**config.mk**
```make
export PLATFORM = asap7
export DESIGN_NAME = i2s_apb_feeder
export DESIGN_NICKNAME = d
export VERILOG_FILES = /design/src/rtl/i2s_apb_feeder.sv
export SDC_FILE = /design/constraint.sdc
export NUM_CORES = 1
export LEC_CHECK = 0
export BUFFER_PORTS_ARGS = -buffer_cell BUFx4_ASAP7_75t_R
export CORE_AREA = 1 1 15.2 15.4
export CORNER = BC
export DETAILED_ROUTE_END_ITERATION = 7
export DIE_AREA = 0 0 16.2 16.4
export PLACE_DENSITY = 0.71
export REMOVE_ABC_BUFFERS = 1
export SLEW_MARGIN = 20
export SYNTH_ARGS = -nofsm -noshare
export SYNTH_HDL_FRONTEND = slang
export SYNTH_SLANG_ARGS = --single-unit
export TNS_END_PERCENT = 5
```
**constraint.sdc**
```tcl
# times in ps, capacitances in fF
create_clock -name pclk -period 610 [get_ports pclk]
set_clock_uncertainty 5 [all_clocks]
set_input_delay 30.5 -clock pclk [delete_from_list [all_inputs] [get_ports pclk]]
set_output_delay 30.5 -clock pclk [all_outputs]
set_load 0.5 [all_outputs]
```
**src/rtl/i2s_apb_feeder.sv**
```systemverilog
// Purpose: moves TX stream samples into an I2S_top TXDATA register and drains RXDATA
//          into an RX stream, polling STATUS before every data access.
// Latency: poll->write 2 cycles, poll->m_valid 4 cycles; next poll 1 cycle after a write
//          or after the RX handshake.
// Backpressure: s_ready only in the WRITE access; m_valid/m_data are held until m_ready,
//          and no bus access is started while an RX word is waiting.
// Ports:
//   pclk, preset         clock, synchronous active-high reset
//   enable               run/stop; only checked between accesses
//   s_valid/s_ready/s_data   TX sample stream in
//   m_valid/m_ready/m_data   RX sample stream out
//   paddr/pwdata/pwrite/penable/prdata   APB master towards I2S_top
//   tx_count/rx_count    wrapping word counters; busy = not IDLE
module i2s_apb_feeder #(
    parameter logic [31:0] ADR_OFFSET = 32'h0,
    parameter int unsigned POLL_GAP   = 4
) (
    input  logic        pclk,
    input  logic        preset,
    input  logic        enable,
    input  logic        s_valid,
    output logic        s_ready,
    input  logic [31:0] s_data,
    output logic        m_valid,
    input  logic        m_ready,
    output logic [31:0] m_data,
    output logic [31:0] paddr,
    output logic [31:0] pwdata,
    output logic        pwrite,
    output logic        penable,
    input  logic [31:0] prdata,
    output logic [15:0] tx_count,
    output logic [15:0] rx_count,
    output logic        busy
);

    localparam logic [31:0] TXDATA_ADR = ADR_OFFSET + 32'h4;
    localparam logic [31:0] RXDATA_ADR = ADR_OFFSET + 32'h8;
    localparam logic [31:0] STATUS_ADR = ADR_OFFSET + 32'hC;
    localparam logic [7:0]  GAP_LAST   = 8'(POLL_GAP - 1);

    typedef enum logic [2:0] {
        S_IDLE,
        S_POLL,
        S_POLL_WAIT,
        S_WRITE,
        S_READ,
        S_RD_CAP,
        S_OUT_WAIT,
        S_GAP
    } state_t;

    state_t      state, state_nx;
    logic [7:0]  gap_cnt, gap_cnt_nx;
    logic        last_wr, last_wr_nx;
    logic [15:0] tx_cnt_q, tx_cnt_nx;
    logic [15:0] rx_cnt_q, rx_cnt_nx;
    logic        m_valid_q, m_valid_nx;
    logic [31:0] m_data_q, m_data_nx;
    logic [31:0] paddr_q, pwdata_q;

    logic        acc_en;
    logic        acc_wr;
    logic [31:0] acc_adr;
    logic [31:0] acc_dat;
    logic        wr_ok;
    logic        rd_ok;

    // prdata holds the STATUS word only in POLL_WAIT; these are ignored elsewhere.
    assign wr_ok = s_valid & ~prdata[0];
    assign rd_ok = ~prdata[1];

    always_comb begin
        state_nx   = state;
        gap_cnt_nx = gap_cnt;
        last_wr_nx = last_wr;
        tx_cnt_nx  = tx_cnt_q;
        rx_cnt_nx  = rx_cnt_q;
        m_valid_nx = m_valid_q;
        m_data_nx  = m_data_q;
        acc_en     = 1'b0;
        acc_wr     = 1'b0;
        acc_adr    = paddr_q;
        acc_dat    = pwdata_q;

        case (state)
            S_IDLE: begin
                if (enable) state_nx = S_POLL;
            end
            S_POLL: begin
                acc_en   = 1'b1;
                acc_adr  = STATUS_ADR;
                state_nx = S_POLL_WAIT;
            end
            S_POLL_WAIT: begin
                if (!enable) begin
                    state_nx = S_IDLE;
                end else if (wr_ok && rd_ok) begin
                    // Alternate when both directions are possible.
                    state_nx = last_wr ? S_READ : S_WRITE;
                end else if (wr_ok) begin
                    state_nx = S_WRITE;
                end else if (rd_ok) begin
                    state_nx = S_READ;
                end else if (POLL_GAP == 0) begin
                    state_nx = S_POLL;
                end else begin
                    state_nx   = S_GAP;
                    gap_cnt_nx = 8'd0;
                end
            end
            S_WRITE: begin
                // Followed directly by the next poll: two single-cycle transfers
                // back to back, each complete on its own.
                acc_en     = 1'b1;
                acc_wr     = 1'b1;
                acc_adr    = TXDATA_ADR;
                acc_dat    = s_data;
                tx_cnt_nx  = tx_cnt_q + 16'd1;
                last_wr_nx = 1'b1;
                state_nx   = S_POLL;
            end
            S_READ: begin
                acc_en   = 1'b1;
                acc_adr  = RXDATA_ADR;
                state_nx = S_RD_CAP;
            end
            S_RD_CAP: begin
                m_data_nx  = prdata;
                m_valid_nx = 1'b1;
                last_wr_nx = 1'b0;
                state_nx   = S_OUT_WAIT;
            end
            S_OUT_WAIT: begin
                // enable is only honoured once the held word has been taken.
                if (m_valid_q && m_ready) begin
                    m_valid_nx = 1'b0;
                    rx_cnt_nx  = rx_cnt_q + 16'd1;
                    state_nx   = enable ? S_POLL : S_IDLE;
                end
            end
            S_GAP: begin
                if (!enable) begin
                    state_nx = S_IDLE;
                end else if (gap_cnt == GAP_LAST) begin
                    state_nx = S_POLL;
                end else begin
                    gap_cnt_nx = gap_cnt + 8'd1;
                end
            end
            default: begin
                state_nx = S_IDLE;
            end
        endcase
    end

    always_ff @(posedge pclk) begin
        if (preset) begin
            state     <= S_IDLE;
            gap_cnt   <= 8'd0;
            last_wr   <= 1'b0;
            tx_cnt_q  <= 16'd0;
            rx_cnt_q  <= 16'd0;
            m_valid_q <= 1'b0;
            m_data_q  <= 32'd0;
            paddr_q   <= 32'd0;
            pwdata_q  <= 32'd0;
        end else begin
            state     <= state_nx;
            gap_cnt   <= gap_cnt_nx;
            last_wr   <= last_wr_nx;
            tx_cnt_q  <= tx_cnt_nx;
            rx_cnt_q  <= rx_cnt_nx;
            m_valid_q <= m_valid_nx;
            m_data_q  <= m_data_nx;
            paddr_q   <= acc_adr;
            pwdata_q  <= acc_dat;
        end
    end

    // Strobes are masked by preset so an access in flight is dropped in the reset cycle.
    assign penable  = acc_en & ~preset;
    assign pwrite   = acc_wr & ~preset;
    assign s_ready  = acc_wr & ~preset;
    assign paddr    = acc_adr;
    assign pwdata   = acc_dat;
    assign m_valid  = m_valid_q;
    assign m_data   = m_data_q;
    assign tx_count = tx_cnt_q;
    assign rx_count = rx_cnt_q;
    assign busy     = (state != S_IDLE);

endmodule
```
# After elaboration in Yosys (flattened, before gate mapping)
# Cells that the tools add are included.
# totals
ff_bits,141
in_bits,69
out_inout_bits,133
elab_cells,72
# classes
addsub,3
n_eq_ne,17
n_mux,25
bitwise_logic,6
reduce_logical,12
# op_table
cell,count
32-bit case mux with 3 select lines,1
8-bit 2-to-1 mux,6
"16-bit by 1-bit adder with 16-bit output, second input constant",2
32-bit 2-to-1 mux,1
3-bit 2-to-1 mux,8
3-bit case mux with 8 select lines,1
"2-bit != test, second input constant",8
8-bit case mux with 2 select lines,1
"3-bit equality test, second input constant",4
"8-bit by 1-bit adder with 8-bit output, second input constant",1
"8-bit by 2-bit equality test with 1-bit output, second input constant",1
7-bit AND reduction,1
"3-bit by 2-bit equality test with 1-bit output, second input constant",2
2-bit nonzero test,3
1-bit 2-to-1 mux,4
1-bit case mux with 2 select lines,2
2-bit AND reduction,2
1-bit bitwise AND,3
"3-bit by 1-bit equality test with 1-bit output, second input constant",1
3-bit logical NOT,1
"3-bit != test, second input constant",1
1-bit inverter,3
3-bit AND reduction,1
3-bit nonzero test,1
other kinds (3),4

# Depth between registers and ports, before layout
# Gate-level depths: netlist of run 1.
# logic_depth
depth_word,6
depth_mapped,8
depth_no_buf,5

# Worst setup path before layout of run 1
# No wires, ideal clock.
# synth_timing
path_type,register -> register
startpoint,register state[1]
endpoint,"register rx_cnt_q[8], in the netlist rx_count[8]"
t_arrival_ps,197.2
path_slack_ps,392.6
stages_incl_launch_ff,8
n_path_buf,2
period_less_slack_ps,217.4
cell_sequence,DFFHQNx1 -> BUFx6f -> OR3x1 -> OR5x1 -> BUFx6f -> OR5x1 -> NAND2x1 -> AND3x2
# synth_between
elab_chain_len,2
# synth_lines
item,line_no,rtl
from (decl),53,"state_t state, state_nx;"
from (signal assigned),169,state <= state_nx;
3-bit equality test,86,case (state)
2-bit AND reduction (no line),-,
to (signal assigned),173,rx_cnt_q <= rx_cnt_nx;
to (decl),57,"logic [15:0] rx_cnt_q, rx_cnt_nx;"
# No other way between the ends.
# A chain may end at the register's enable or synchronous reset.

# Worst setup path after layout of run 1
# layout_timing
startpoint,register state[0]
endpoint,output port penable
# layout_between
elab_chain_len,4
elab_cells_between_ends,6
# layout_lines
item,line_no,rtl
"3-bit equality test, or another cell as far along",86,
3-bit OR reduction (no line) (*),-,
1-bit 2-to-1 mux (*),86,
1-bit bitwise AND (*),182,assign penable = acc_en & ~preset;
to (decl),30,"output logic penable,"
# Mark *: on every way between the ends. The rest lies on a longest branch, timed or not.

==> results of run 1 <==
logic make-up (layout without fill, tap and decap cells):
logic type             count (synthesis)  count (layout)
AO/OA/AOI/OAI                        109             109
XOR/XNOR                              11              11
buffers and inverters                163             447
flip-flops                           141             141
AND/OR/NAND/NOR                      285             285
power by group through the flow:
| stage | Clock [W] | Combinational [W] | Sequential, W |
|---|---|---|---|
| floorplan | 0 | 0.0000449 | 0.000375 |
| global placement | 0 | 0.0000816 | 0.000375 |
| detailed placement | 0 | 0.0000817 | 0.000375 |
| CTS | 0.000442 | 0.0000927 | 0.000364 |
| global route | 0.000452 | 0.000102 | 0.000364 |
| finish | 0.000436 | 0.0000979 | 0.000364 |
sequential cells by signal (all words and copies together), names as in the netlist:
name / flops
m_data: 32
last_wr: 1
rx_count: 16
tx_count: 16
m_valid: 1
state: 3
paddr_q: 32
pwdata_q: 32
gap_cnt: 8
worst reg2reg max path, delay by kind of cell, from the launching register on:
family | cells | stage delay, ps
DFF | 1 | 62
buffers and inverters | 1 | 25
AOI/OAI and AO/OA | 1 | 25
and+or+nand+nor | 2 | 145
routing by layer:
layer	track usage	routed length, µm
M2	0.187	724
M3	0.138	750
M4	0.0540	249
M5	0.0278	70
M6	0	0
M7	0	0
what timing repair did:
action | in CTS | in global routing
hold endpoints to repair | 66 | 17
gates resized for setup | 0 | 0
hold buffers | 77 | 17
endpoints found under the setup margin | 0 | 0
through the flow:
| step | worst slack [ps] | hold slack [ps] | cell area [µm²] |
|---|---|---|---|
| after global routing | 236 | 0.0775 | 124 |
| after detailed placement | 301 | 37.6 | 109 |
| after global placement | 305 | 37.7 | 109 |
| after floorplan | 270 | 20.2 | 85.4 |
| final | 252 | 3.45 | 124 |
| after CTS | 238 | 0.0259 | 121 |
placed cells by master (no fill, tap or decap), types with 2 or more instances in the layout:
cell type,Yosys,final
XNOR2x2_ASAP7_75t_R,4,4
INVx5_ASAP7_75t_R,0,2
AND5x1_ASAP7_75t_R,2,2
OA211x2_ASAP7_75t_R,34,34
BUFx16f_ASAP7_75t_R,0,4
BUFx4_ASAP7_75t_R,0,202
INVx1_ASAP7_75t_R,116,115
BUFx10_ASAP7_75t_R,0,16
AND3x2_ASAP7_75t_R,3,4
OR5x1_ASAP7_75t_R,9,9
BUFx2_ASAP7_75t_R,39,95
AND4x1_ASAP7_75t_R,2,2
NOR2x1_ASAP7_75t_R,70,70
AND2x2_ASAP7_75t_R,52,52
NAND2x1_ASAP7_75t_R,50,50
OR3x2_ASAP7_75t_R,1,2
OR2x2_ASAP7_75t_R,10,10
AO32x1_ASAP7_75t_R,6,6
XNOR2x1_ASAP7_75t_R,7,7
BUFx12_ASAP7_75t_R,0,4
BUFx24_ASAP7_75t_R,0,4
INVx2_ASAP7_75t_R,1,2
AO21x1_ASAP7_75t_R,44,44
DFFHQNx1_ASAP7_75t_R,141,141
OR3x1_ASAP7_75t_R,49,48
AOI21x1_ASAP7_75t_R,5,5
OAI21x1_ASAP7_75t_R,11,11
AND3x1_ASAP7_75t_R,25,24
OR4x1_ASAP7_75t_R,11,11
OA21x2_ASAP7_75t_R,5,5
area by class of cell:
type	instances	area, µm²
clock buffer	27	6.24
clock inverter	3	0.277
fill	1042	78.7
inverter	117	5.15
multi-input combinational	405	39.1
sequential	141	41.1
tap	106	3.09
timing repair buffer	300	28.7
final timing paths:
path | startpoint | endpoint | slack, ps
setup / recovery | state[0] | penable | 252
hold / removal | prdata[6] | m_data[6] | 3
setup reg to reg | state[1] | m_data[26] | 337
hold reg to reg | paddr_q[0] | paddr_q[0] | 38
==> flow_summary.rst, run 1 <==
.. list-table::
   :header-rows: 1

   * - Metric
     - Value
   * - Status
     - complete, no violations
   * - Standard cell with the maximum stage delay on the critical path
     - OR2x2_ASAP7_75t_R
   * - Leading cell type by number of instances after synthesis
     - DFFHQNx1_ASAP7_75t_R
   * - Initial Util
     - 0.439
   * - Netlist area before placement
     - approximately 90 µm²
   * - RSZ-0062 raised after global routing
     - false
   * - Number of antenna repair diodes
     - 0
   * - Post-detail-place hpwl
     - 1190 µm
   * - Signed area change from the synthesized netlist to the final layout
     - 39.2%
   * - Number of placement rows
     - 53
   * - Total number of cells along the worst setup path
     - 5
   * - Net count reported at finish
     - 1,051
   * - Power per Cell Area
     - just over 7000 nW/µm²
   * - Adder and majority gate portion of the synthesized area
     - 0
   * - Cell repeated most along the worst path
     - AND2x2_ASAP7_75t_R
   * - Sink Count
     - 141
   * - Crit-path cells
     - INVx2 -> AND2x2 -> OR2x2 -> AND2x2 -> BUFx4
   * - Category of the worst setup path launch point
     - flip-flop
   * - Critical path capture point type
     - primary output
   * - Via count of the first global-routing pass
     - about 6,300
   * - Switching pwr
     - 0.000190 W
   * - X dimension of the die
     - 16.2 µm
   * - Final Critical Period
     - about 360 ps
   * - Clock group share of total power
     - 0.486
   * - Detailed-route wire length per cell
     - 1.63 µm
   * - Die area
     - 266 µm²
   * - Clock input transition at the sequential cells of the worst setup and hold paths
     - 11 ps
   * - Number of cells produced by synthesis
     - just over 700
   * - Via count of the routed design
     - 6,669
   * - Number of levels the H-tree was split into
     - 4
   * - Area share of the leading cell type in the synthesized netlist
     - 0.462
   * - All-Layer GR Usage
     - 0.0818
   * - Combinational family with the most area after synthesis
     - simple AND/OR/NAND/NOR gates
   * - Largest stage delay, worst path
     - 72 ps
   * - Worst setup path category
     - flip-flop to primary output
   * - Final cell count without fillers
     - 1,099
   * - Maximum number of buffers from clock root to sink
     - 2
   * - Worst hold path cell count
     - 3
   * - Dominant synthesized flop cell
     - DFFHQNx1_ASAP7_75t_R
   * - Number of design-rule violations left by the first detailed-router iteration
     - 169
   * - WL final
     - between 1500 and 2000 µm
   * - Count of yosys warnings during synthesis
     - 1
   * - Cell at the root of the clock tree
     - BUFx4_ASAP7_75t_R
   * - Crit path required time
     - 575 ps
   * - Pin count of the biggest net entering global routing
     - 97
   * - Pre-Repair DR Iteration Count
     - 3
   * - Complex-gate fraction of the synthesized area
     - 0.132
   * - Avg Synthesized Cell Area
     - ~0.13 µm²
   * - Relative max-transition margin
     - 0.294
   * - R2r worst-path depth
     - 4
   * - Total power draw
     - 0.000899 W
   * - Arrival time of data at the critical path endpoint
     - between 300 and 400 ps
   * - Post-route core utilization
     - 0.611
   * - Global-route wire length before repair
     - 2890 µm
   * - DR DRC count
     - 0
   * - TritonCTS clock tree
     - built
   * - Largest fanout on the critical path
     - just over 60
   * - Most instantiated cells after synthesis
     - DFFHQNx1_ASAP7_75t_R (141), INVx1_ASAP7_75t_R (116), NOR2x1_ASAP7_75t_R (70)
   * - Post-CTS Repair Setup Buffers
     - 0
   * - Share of async-settable or async-resettable flops after synthesis
     - 0
   * - Final-report max-slew violation count
     - 0
   * - # Max-Cap Violations
     - 0
   * - Share of power burned in combinational logic
     - 0.109
   * - Internal power of the cells
     - 0.000708 W
   * - Count of input and output buffers
     - about 200
   * - Area of the core
     - 202 µm²
   * - Antenna Nets Post-Route
     - 0
   * - # placed instances
     - 971
   * - Number of unique standard cell types used by synthesis
     - 31
   * - Final setup viols
     - 0
   * - Cell family with the largest share of critical-path delay
     - simple AND/OR/NAND/NOR gates
   * - Sequential group share of total power
     - 0.405
   * - Vias per cell
     - between 6 and 7
   * - Library cell with the largest summed area after synthesis
     - DFFHQNx1_ASAP7_75t_R
   * - XOR/XNOR share of the synthesized area
     - 0.0210
   * - Skew-Pair Late Insertion Delay
     - 61 ps
   * - Peak supply drop
     - approximately 0.0026 V
   * - Weighted congestion at the end of routability-driven global placement
     - roughly 0.55
   * - Top post-synthesis cells by area
     - DFFHQNx1_ASAP7_75t_R (46%), NOR2x1_ASAP7_75t_R (6.9%), INVx1_ASAP7_75t_R (5.7%), AND2x2_ASAP7_75t_R (5.1%), NAND2x1_ASAP7_75t_R (4.9%)
   * - Setup tns final
     - 0 ps
   * - Die height
     - 16.4 µm
   * - Count of boundary I/O pins
     - roughly 200
   * - GR Overflow Total
     - 0
   * - Fraction of layout cells with a size suffix above 1
     - 0.449
   * - Simple-gate area share of the yosys netlist
     - 0.287
   * - Flip-flop and latch count after synthesis
     - about 140
   * - Type of the most critical hold path
     - input port to flip-flop
   * - Max frequency
     - about 2.8 GHz
   * - Transition time at the pin with the least slew margin
     - 226 ps
   * - Buf+Inv Stages, Crit Path
     - 2
   * - Total count of hold-check failures in the final report
     - 0
   * - Net Sw Frac
     - 0.212
   * - Cts bufs inserted
     - 17
   * - Sequential-to-total area share from yosys stat
     - 0.462
   * - Static Leakage
     - 84.2 nW
   * - Ratio of final minimum period to clock period
     - 0.587
Note: power is estimated with default switching activity, not from simulation.
==> run 2: changes to the inputs <==
==> constraint.sdc (replaced) <==
# times in ps, capacitances in fF
create_clock -name pclk -period 360 [get_ports pclk]
set_clock_uncertainty 5 [all_clocks]
set_input_delay 18 -clock pclk [delete_from_list [all_inputs] [get_ports pclk]]
set_output_delay 18 -clock pclk [all_outputs]
set_load 0.5 [all_outputs]
==> run 2 against run 1 <==
Against the previous run: routed wire length grew 8.2%; setup slack lost 210 ps; final cell count grew 7.0%; total power grew 73%; critical path depth grew 1; via count grew 6.4%; final area grew 4.0%; combinational power grew 83%.
==> flow_summary.rst, run 2 (same netlist as run 1, synthesis figures left out) <==
.. list-table::
   :header-rows: 1

   * - Metric
     - Value
   * - Peak supply drop
     - 0.00420 V (+60%)
   * - Count of boundary I/O pins
     - 202 (unchanged)
   * - Power per Cell Area
     - 12,100 nW/µm² (+66%)
   * - Number of placement rows
     - 53 (unchanged)
   * - Top library cells by usage in the layout, fill and taps aside
     - BUFx4_ASAP7_75t_R (202), BUFx2_ASAP7_75t_R (167), DFFHQNx1_ASAP7_75t_R (141), INVx1_ASAP7_75t_R (115), NOR2x1_ASAP7_75t_R (70)
   * - WL final
     - 1940 µm (+8.2%)
   * - # Max-Cap Violations
     - 0 (unchanged)
   * - GR Overflow Total
     - 0 (unchanged)
   * - Post-route core utilization
     - 0.636 (+0.0244)
   * - Sequential group share of total power
     - 0.398 (-0.007)
   * - Critical path capture point type
     - primary output
   * - Internal power of the cells
     - 0.00121 W (+71%)
   * - Net Sw Frac
     - 0.221 (+0.00944)
   * - Weighted congestion at the end of routability-driven global placement
     - 0.547 (-1.4%)
   * - DR DRC count
     - 0 (unchanged)
   * - Quantity of hold-fixing buffers added after cts
     - 162 (+110%)
   * - Post-route design area
     - 129 µm² (+4.0%)
   * - Fillcell total
     - 986 (-5.4%)
   * - Startpoint of the most critical setup path
     - state[0]
   * - Startpoint of the lowest-slack register-to-register path
     - state[2]
   * - Largest fanout on the critical path
     - 28 (-54%)
   * - Vias per cell
     - 6.03 (-0.56%)
   * - Most common cell after layout, fill and taps aside
     - BUFx4_ASAP7_75t_R
   * - Buf+Inv Stages, Crit Path
     - 3 (+1)
   * - Signed area change from the synthesized netlist to the final layout
     - 44.7%
   * - Clock group share of total power
     - 0.487 (about the same)
   * - Maximum number of buffers from clock root to sink
     - 2 (unchanged)
   * - Die area
     - 266 µm² (unchanged)
   * - Number of cells upsized or downsized after cts
     - 0 (unchanged)
   * - Worst setup endpoint
     - pwdata[8]
   * - Post-CTS Repair Setup Buffers
     - 0 (unchanged)
   * - Fraction of layout cells with a size suffix above 1
     - 0.489 (+0.0396)
   * - Largest stage delay, worst path
     - 61 ps (-11 ps)
   * - Relative max-transition margin
     - 0.646 (+0.352)
   * - Skew-Pair Late Insertion Delay
     - 62 ps (about the same)
   * - Die height
     - 16.4 µm (unchanged)
   * - Number of design-rule violations left by the first detailed-router iteration
     - 113 (-33%)
   * - Worst setup path category
     - flip-flop to primary output
   * - Net count reported at finish
     - 1,126 (+7.1%)
   * - Cts bufs inserted
     - 17 (unchanged)
   * - Clock input transition at the sequential cells of the worst setup and hold paths
     - 12 ps (about the same)
   * - Detailed-route wire length per cell
     - 1.65 µm (+1.2%)
   * - Category of the worst setup path launch point
     - flip-flop
   * - Max frequency
     - 3.10 GHz
   * - Final Critical Period
     - 323 ps
   * - Initial Util
     - 0.439 (unchanged)
   * - Global-route wire length before repair
     - 3130 µm (+8.3%)
   * - Type of the most critical hold path
     - input port to flip-flop
   * - Placement Cell Area
     - 110 µm² (+0.72%)
   * - Area taken by flip-flops and latches
     - 41.1 µm² (unchanged)
   * - Status
     - complete, no violations
   * - Worst reg2reg setup slack
     - 98 ps (-238 ps)
   * - Switching pwr
     - 0.000343 W (+80%)
   * - Crit-path cells
     - INVx2 -> AND3x2 -> BUFx3 -> NOR2x1 -> AO21x1 -> BUFx4
   * - R2r worst-path depth
     - 5 (+1)
   * - All-Layer GR Usage
     - 0.0888 (+0.00704)
   * - Via count of the first global-routing pass
     - 7,003 (+11%)
   * - Cell family with the largest share of critical-path delay
     - buffers and inverters
   * - Antenna Nets Post-Route
     - 0 (unchanged)
   * - Static Leakage
     - 87.5 nW (+3.9%)
   * - X dimension of the die
     - 16.2 µm (unchanged)
   * - Ratio of final minimum period to clock period
     - 0.897
   * - Total count of hold-check failures in the final report
     - 0 (unchanged)
   * - Final setup viols
     - 0 (unchanged)
   * - Reg-to-Reg End
     - tx_count[15]
   * - Post-placement setup slack
     - 98.7 ps (-202 ps)
   * - Sink Count
     - 141 (unchanged)
   * - Number of antenna repair diodes
     - 0 (unchanged)
   * - Area of the core
     - 202 µm² (unchanged)
   * - Standard cell with the maximum stage delay on the critical path
     - DFFHQNx1_ASAP7_75t_R
   * - Crit path required time
     - 337 ps (-237 ps)
   * - RSZ-0062 raised after global routing
     - false
   * - Pre-Repair DR Iteration Count
     - 4 (+1)
   * - Multi-input logic area
     - 39.1 µm² (unchanged)
   * - Final-report max-slew violation count
     - 0 (unchanged)
   * - Pin count of the biggest net entering global routing
     - 67 (-31%)
   * - Cell at the root of the clock tree
     - BUFx4_ASAP7_75t_R
   * - Post-detail-place hpwl
     - 1240 µm (+4.3%)
   * - Transition time at the pin with the least slew margin
     - 113 ps (-113 ps)
   * - Via count of the routed design
     - 7,096 (+6.4%)
   * - TritonCTS clock tree
     - built
   * - Worst hold path cell count
     - 4 (+1)
   * - Arrival time of data at the critical path endpoint
     - 300 ps (-23 ps)
   * - Number of levels the H-tree was split into
     - 4 (unchanged)
   * - Worst Setup Slack, final
     - 37.1 ps (-215 ps)
   * - Count of input and output buffers
     - 201 (unchanged)
   * - Share of power burned in combinational logic
     - 0.116 (+0.007)
   * - Setup tns final
     - 0 ps (unchanged)
   * - Total number of cells along the worst setup path
     - 6 (+1)
## run 2: worst min path at each step
stage | startpoint | end | slack (ps)
2_1_floorplan | preset | m_valid | 8
3_3_place_gp | paddr_q[29] | paddr_q[29] | 38
3_5_place_dp | paddr_q[9] | paddr_q[9] | 38
4_1_cts | prdata[7] | m_data[7] | 0.2
5_1_grt | prdata[7] | m_data[7] | -0.02
6_report | prdata[7] | m_data[7] | 3
## run 2: per-layer routing
metal | track usage | part of all wire | wire (µm)
M2 | 0.192 | 0.38 | 739
M3 | 0.165 | 0.45 | 871
M4 | 0.0598 | 0.14 | 267
M5 | 0.0217 | 0.032 | 63
M6 | 0 | 0 | 0
M7 | 0 | 0 | 0
## run 2: tightest hold or removal path, delay by kind of cell
| family | cells | cell delay [ps] |
|---|---|---|
| AO/OA/AOI/OAI | 1 | 21 |
| buffers and inverters | 3 | 41 |
## run 2: final cells by class
class,count,area share
clock buffers,25,0.0474
flip-flops and latches,141,0.320
well taps,106,0.0240
inverters,117,0.0400
clock inverters,7,0.00476
repair buffers,375,0.260
multi-input cells,405,0.304
## run 2: power groups by stage
stage               registers [W]  clock network (W)  logic [W]
finish                   0.000617           0.000755   0.000179
global route             0.000617           0.000782   0.000188
CTS                      0.000617           0.000763   0.000178
detailed placement       0.000636                  0   0.000143
global placement         0.000636                  0   0.000143
floorplan                0.000635                  0  0.0000760
## run 2: through the flow
step / hold WS (ps) / power (W) / cells
after floorplan: 7.73 / 0.000711 / 663
after global placement: 37.7 / 0.000779 / 978
after detailed placement: 37.6 / 0.000778 / 978
after CTS: 0.173 / 0.00156 / 1172
after global routing: -0.0217 / 0.00159 / 1176
final: 2.66 / 0.00155 / 1176
==> run 3: changes to the inputs <==
--- a/config.mk
+++ b/config.mk
@@ -6,10 +6,10 @@
 export NUM_CORES = 1
 export LEC_CHECK = 0
 export BUFFER_PORTS_ARGS = -buffer_cell BUFx4_ASAP7_75t_R
-export CORE_AREA = 1 1 15.2 15.4
+export CORE_AREA = 2 2 16.2 16.4
 export CORNER = BC
 export DETAILED_ROUTE_END_ITERATION = 7
-export DIE_AREA = 0 0 16.2 16.4
+export DIE_AREA = 0 0 18.2 18.4
 export PLACE_DENSITY = 0.71
 export REMOVE_ABC_BUFFERS = 1
 export SLEW_MARGIN = 20
==> run 3 against run 2 <==
Against the previous run: count of clock-buffer cells in the layout decreased by 3; final area decreased by 0.91%; critical path depth unchanged; final cell count decreased by 0.17%; global-route usage decreased by 1.1 points; total power decreased by 7.5%; non-clock buffer count unchanged; routed wire length increased by 12%; sequential share of layout area increased by 0.29 points; worst hold slack improved by 1.7 ps; setup slack got worse by 9.5 ps; critical path type unchanged.
==> flow_summary.rst, run 3 (same netlist as run 1, synthesis figures left out) <==
.. list-table::
   :header-rows: 1

   * - Metric
     - Value
   * - Final Critical Period
     - 332 ps (+9.47 ps)
   * - Detailed-route wire length per cell
     - 1.86 µm (+12%)
   * - Cell at the root of the clock tree
     - BUFx4_ASAP7_75t_R
   * - Power per Cell Area
     - 11,300 nW/µm² (-6.6%)
   * - Relative max-transition margin
     - 0.712 (+0.0653)
   * - Maximum number of buffers from clock root to sink
     - 2 (unchanged)
   * - Die height
     - 18.4 µm (+12%)
   * - Max frequency
     - 3.01 GHz (-2.8%)
   * - Launch point of the worst hold path
     - s_valid
   * - Fillcell total
     - 972 (-1.4%)
   * - Number of levels the H-tree was split into
     - 4 (unchanged)
   * - Switching pwr
     - 0.000344 W (+0.33%)
   * - Ratio of final minimum period to clock period
     - 0.923 (+0.0263)
   * - Signed area change from the synthesized netlist to the final layout
     - 43.4%
   * - Net Sw Frac
     - 0.240 (+0.0186)
   * - Vias per cell
     - 6.07 (+0.55%)
   * - Area of the core
     - 199 µm² (-1.9%)
   * - # Max-Cap Violations
     - 0 (unchanged)
   * - GR Overflow Total
     - 0 (unchanged)
   * - Startpoint of the most critical setup path
     - state[1]
   * - Total count of hold-check failures in the final report
     - 0 (unchanged)
   * - Pin count of the biggest net entering global routing
     - 55 (-18%)
   * - Top library cells by usage in the layout, fill and taps aside
     - BUFx4_ASAP7_75t_R (202), BUFx2_ASAP7_75t_R (168), DFFHQNx1_ASAP7_75t_R (141), INVx1_ASAP7_75t_R (115), NOR2x1_ASAP7_75t_R (70)
   * - RSZ-0062 raised after global routing
     - false
   * - Internal power of the cells
     - 0.00109 W (-9.7%)
   * - All-Layer GR Usage
     - 0.0776 (-0.0112)
   * - Sequential group share of total power
     - 0.430 (+0.032)
   * - Final setup viols
     - 0 (unchanged)
   * - Clock input transition at the sequential cells of the worst setup and hold paths
     - 12 ps (about the same)
   * - Cts bufs inserted
     - 17 (unchanged)
   * - Arrival time of data at the critical path endpoint
     - 309 ps (+9 ps)
   * - Count of boundary I/O pins
     - 202 (unchanged)
   * - Net count reported at finish
     - 1,126 (unchanged)
   * - Total power draw
     - 0.00144 W (-7.5%)
   * - Static Leakage
     - 86.3 nW (-1.4%)
   * - Status
     - complete, no violations
   * - Skew-Pair Late Insertion Delay
     - 61 ps (about the same)
   * - Count of input and output buffers
     - 201 (unchanged)
   * - Startpoint of the lowest-slack register-to-register path
     - state[1]
   * - Post-route core utilization
     - 0.642 (+0.00635)
   * - Via count of the first global-routing pass
     - 6,673 (-4.7%)
   * - Setup tns final
     - 0 ps (unchanged)
   * - Number of cells upsized or downsized after cts
     - 0 (unchanged)
   * - Critical path capture point type
     - primary output
   * - WL final
     - 2180 µm (+12%)
   * - Post-detail-place hpwl
     - 1460 µm (+17%)
   * - Sink Count
     - 141 (unchanged)
   * - Fraction of layout cells with a size suffix above 1
     - 0.489 (unchanged)
   * - Final-report max-slew violation count
     - 0 (unchanged)
   * - Number of placement rows
     - 52 (-1.9%)
   * - Number of design-rule violations left by the first detailed-router iteration
     - 162 (+43%)
   * - Post-route design area
     - 128 µm² (-0.91%)
   * - X dimension of the die
     - 18.2 µm (+12%)
   * - Crit path required time
     - 337 ps (about the same)
   * - Type of the most critical hold path
     - input port to flip-flop
   * - Most common cell after layout, fill and taps aside
     - BUFx4_ASAP7_75t_R
   * - Peak supply drop
     - 0.00432 V (+2.7%)
   * - Largest fanout on the critical path
     - 28 (unchanged)
   * - Worst setup path category
     - flip-flop to primary output
   * - Clock group share of total power
     - 0.445 (-0.042)
   * - Antenna Nets Post-Route
     - 0 (unchanged)
   * - Weighted congestion at the end of routability-driven global placement
     - 0.558 (+2.0%)
   * - Placement Cell Area
     - 110 µm² (about the same)
   * - TritonCTS clock tree
     - built
   * - Via count of the routed design
     - 7,123 (+0.38%)
   * - DR DRC count
     - 0 (unchanged)
   * - Pre-Repair DR Iteration Count
     - 3 (-1)
   * - Share of power burned in combinational logic
     - 0.125 (+0.009)
   * - Global-route wire length before repair
     - 3370 µm (+7.5%)
   * - Die area
     - 335 µm² (+26%)
   * - Initial Util
     - 0.448 (+0.00845)
   * - Category of the worst setup path launch point
     - flip-flop
   * - Number of antenna repair diodes
     - 0 (unchanged)
   * - Transition time at the pin with the least slew margin
     - 92.3 ps (-20.9 ps)
==> run 3: changes by cell type in the layout (fill, tap and decap cells not counted) <==
cell,change
BUFx6f_ASAP7_75t_R,+1
INVx5_ASAP7_75t_R,+2
BUFx24_ASAP7_75t_R,-3
BUFx4f_ASAP7_75t_R,+1
BUFx12_ASAP7_75t_R,-1
BUFx2_ASAP7_75t_R,+1
INVx3_ASAP7_75t_R,+1
BUFx3_ASAP7_75t_R,-2
==> run 3: worst paths after layout <==
path	cells past startpoint	end	slack, ps
hold / removal	4	state[2]	4
setup reg to reg	6	m_data[18]	94
setup / recovery	6	pwdata[9]	28
hold reg to reg	2	paddr_q[29]	38
==> run 3: power by group through the flow <==
stage | clock (W) | combinational, W | sequential [W]
after floorplan | 0 | 0.0000760 | 0.000635
after global placement | 0 | 0.000143 | 0.000636
after detailed placement | 0 | 0.000144 | 0.000636
after CTS | 0.000646 | 0.000179 | 0.000617
after global routing | 0.000666 | 0.000188 | 0.000617
final | 0.000639 | 0.000180 | 0.000617
==> run 3: layout make-up <==
class / instances / area, µm² / area share
Clock buffer: 22 / 4.67 / 0.0366
Clock inverter: 10 / 0.889 / 0.00697
Inverter: 117 / 5.15 / 0.0404
Multi-Input combinational cell: 405 / 39.1 / 0.307
Sequential cell: 141 / 41.1 / 0.322
Tap cell: 104 / 3.03 / 0.0238
Timing Repair Buffer: 375 / 33.5 / 0.263
==> run 3: per-layer routing <==
metal  GRT usage  vias to the layer above  wire (µm)
M1             -                     2961          -
M2         0.161                     3604        814
M3         0.139                      457        939
M4        0.0575                       99        332
M5        0.0271                        2         94
M6             0                        0          0
M7             0                        -          0
==> run 3: metrics by stage <==
step	worst slack (ps)	hold slack, ps	instances
finish	27.7	4.31	1174
global route	16.5	1.84	1174
CTS	35.4	0.0391	1171
detailed placement	97.3	37.6	975
global placement	101	37.8	975
floorplan	20.2	7.73	663
==> run 3: worst max-delay path: stages, from the launching register on <==
cell	delay [ps]
DFFHQNx1_ASAP7_75t_R	61
INVx1_ASAP7_75t_R	28
AND3x2_ASAP7_75t_R	47
BUFx3_ASAP7_75t_R	45
NOR2x1_ASAP7_75t_R	13
AO21x1_ASAP7_75t_R	19
BUFx4_ASAP7_75t_R	19
==> run 3: timing repair <==
item	CTS	global route
setup buffers	0	0
endpoints found under the setup margin	0	0
hold buffers	164	3
hold endpoints to repair	104	3
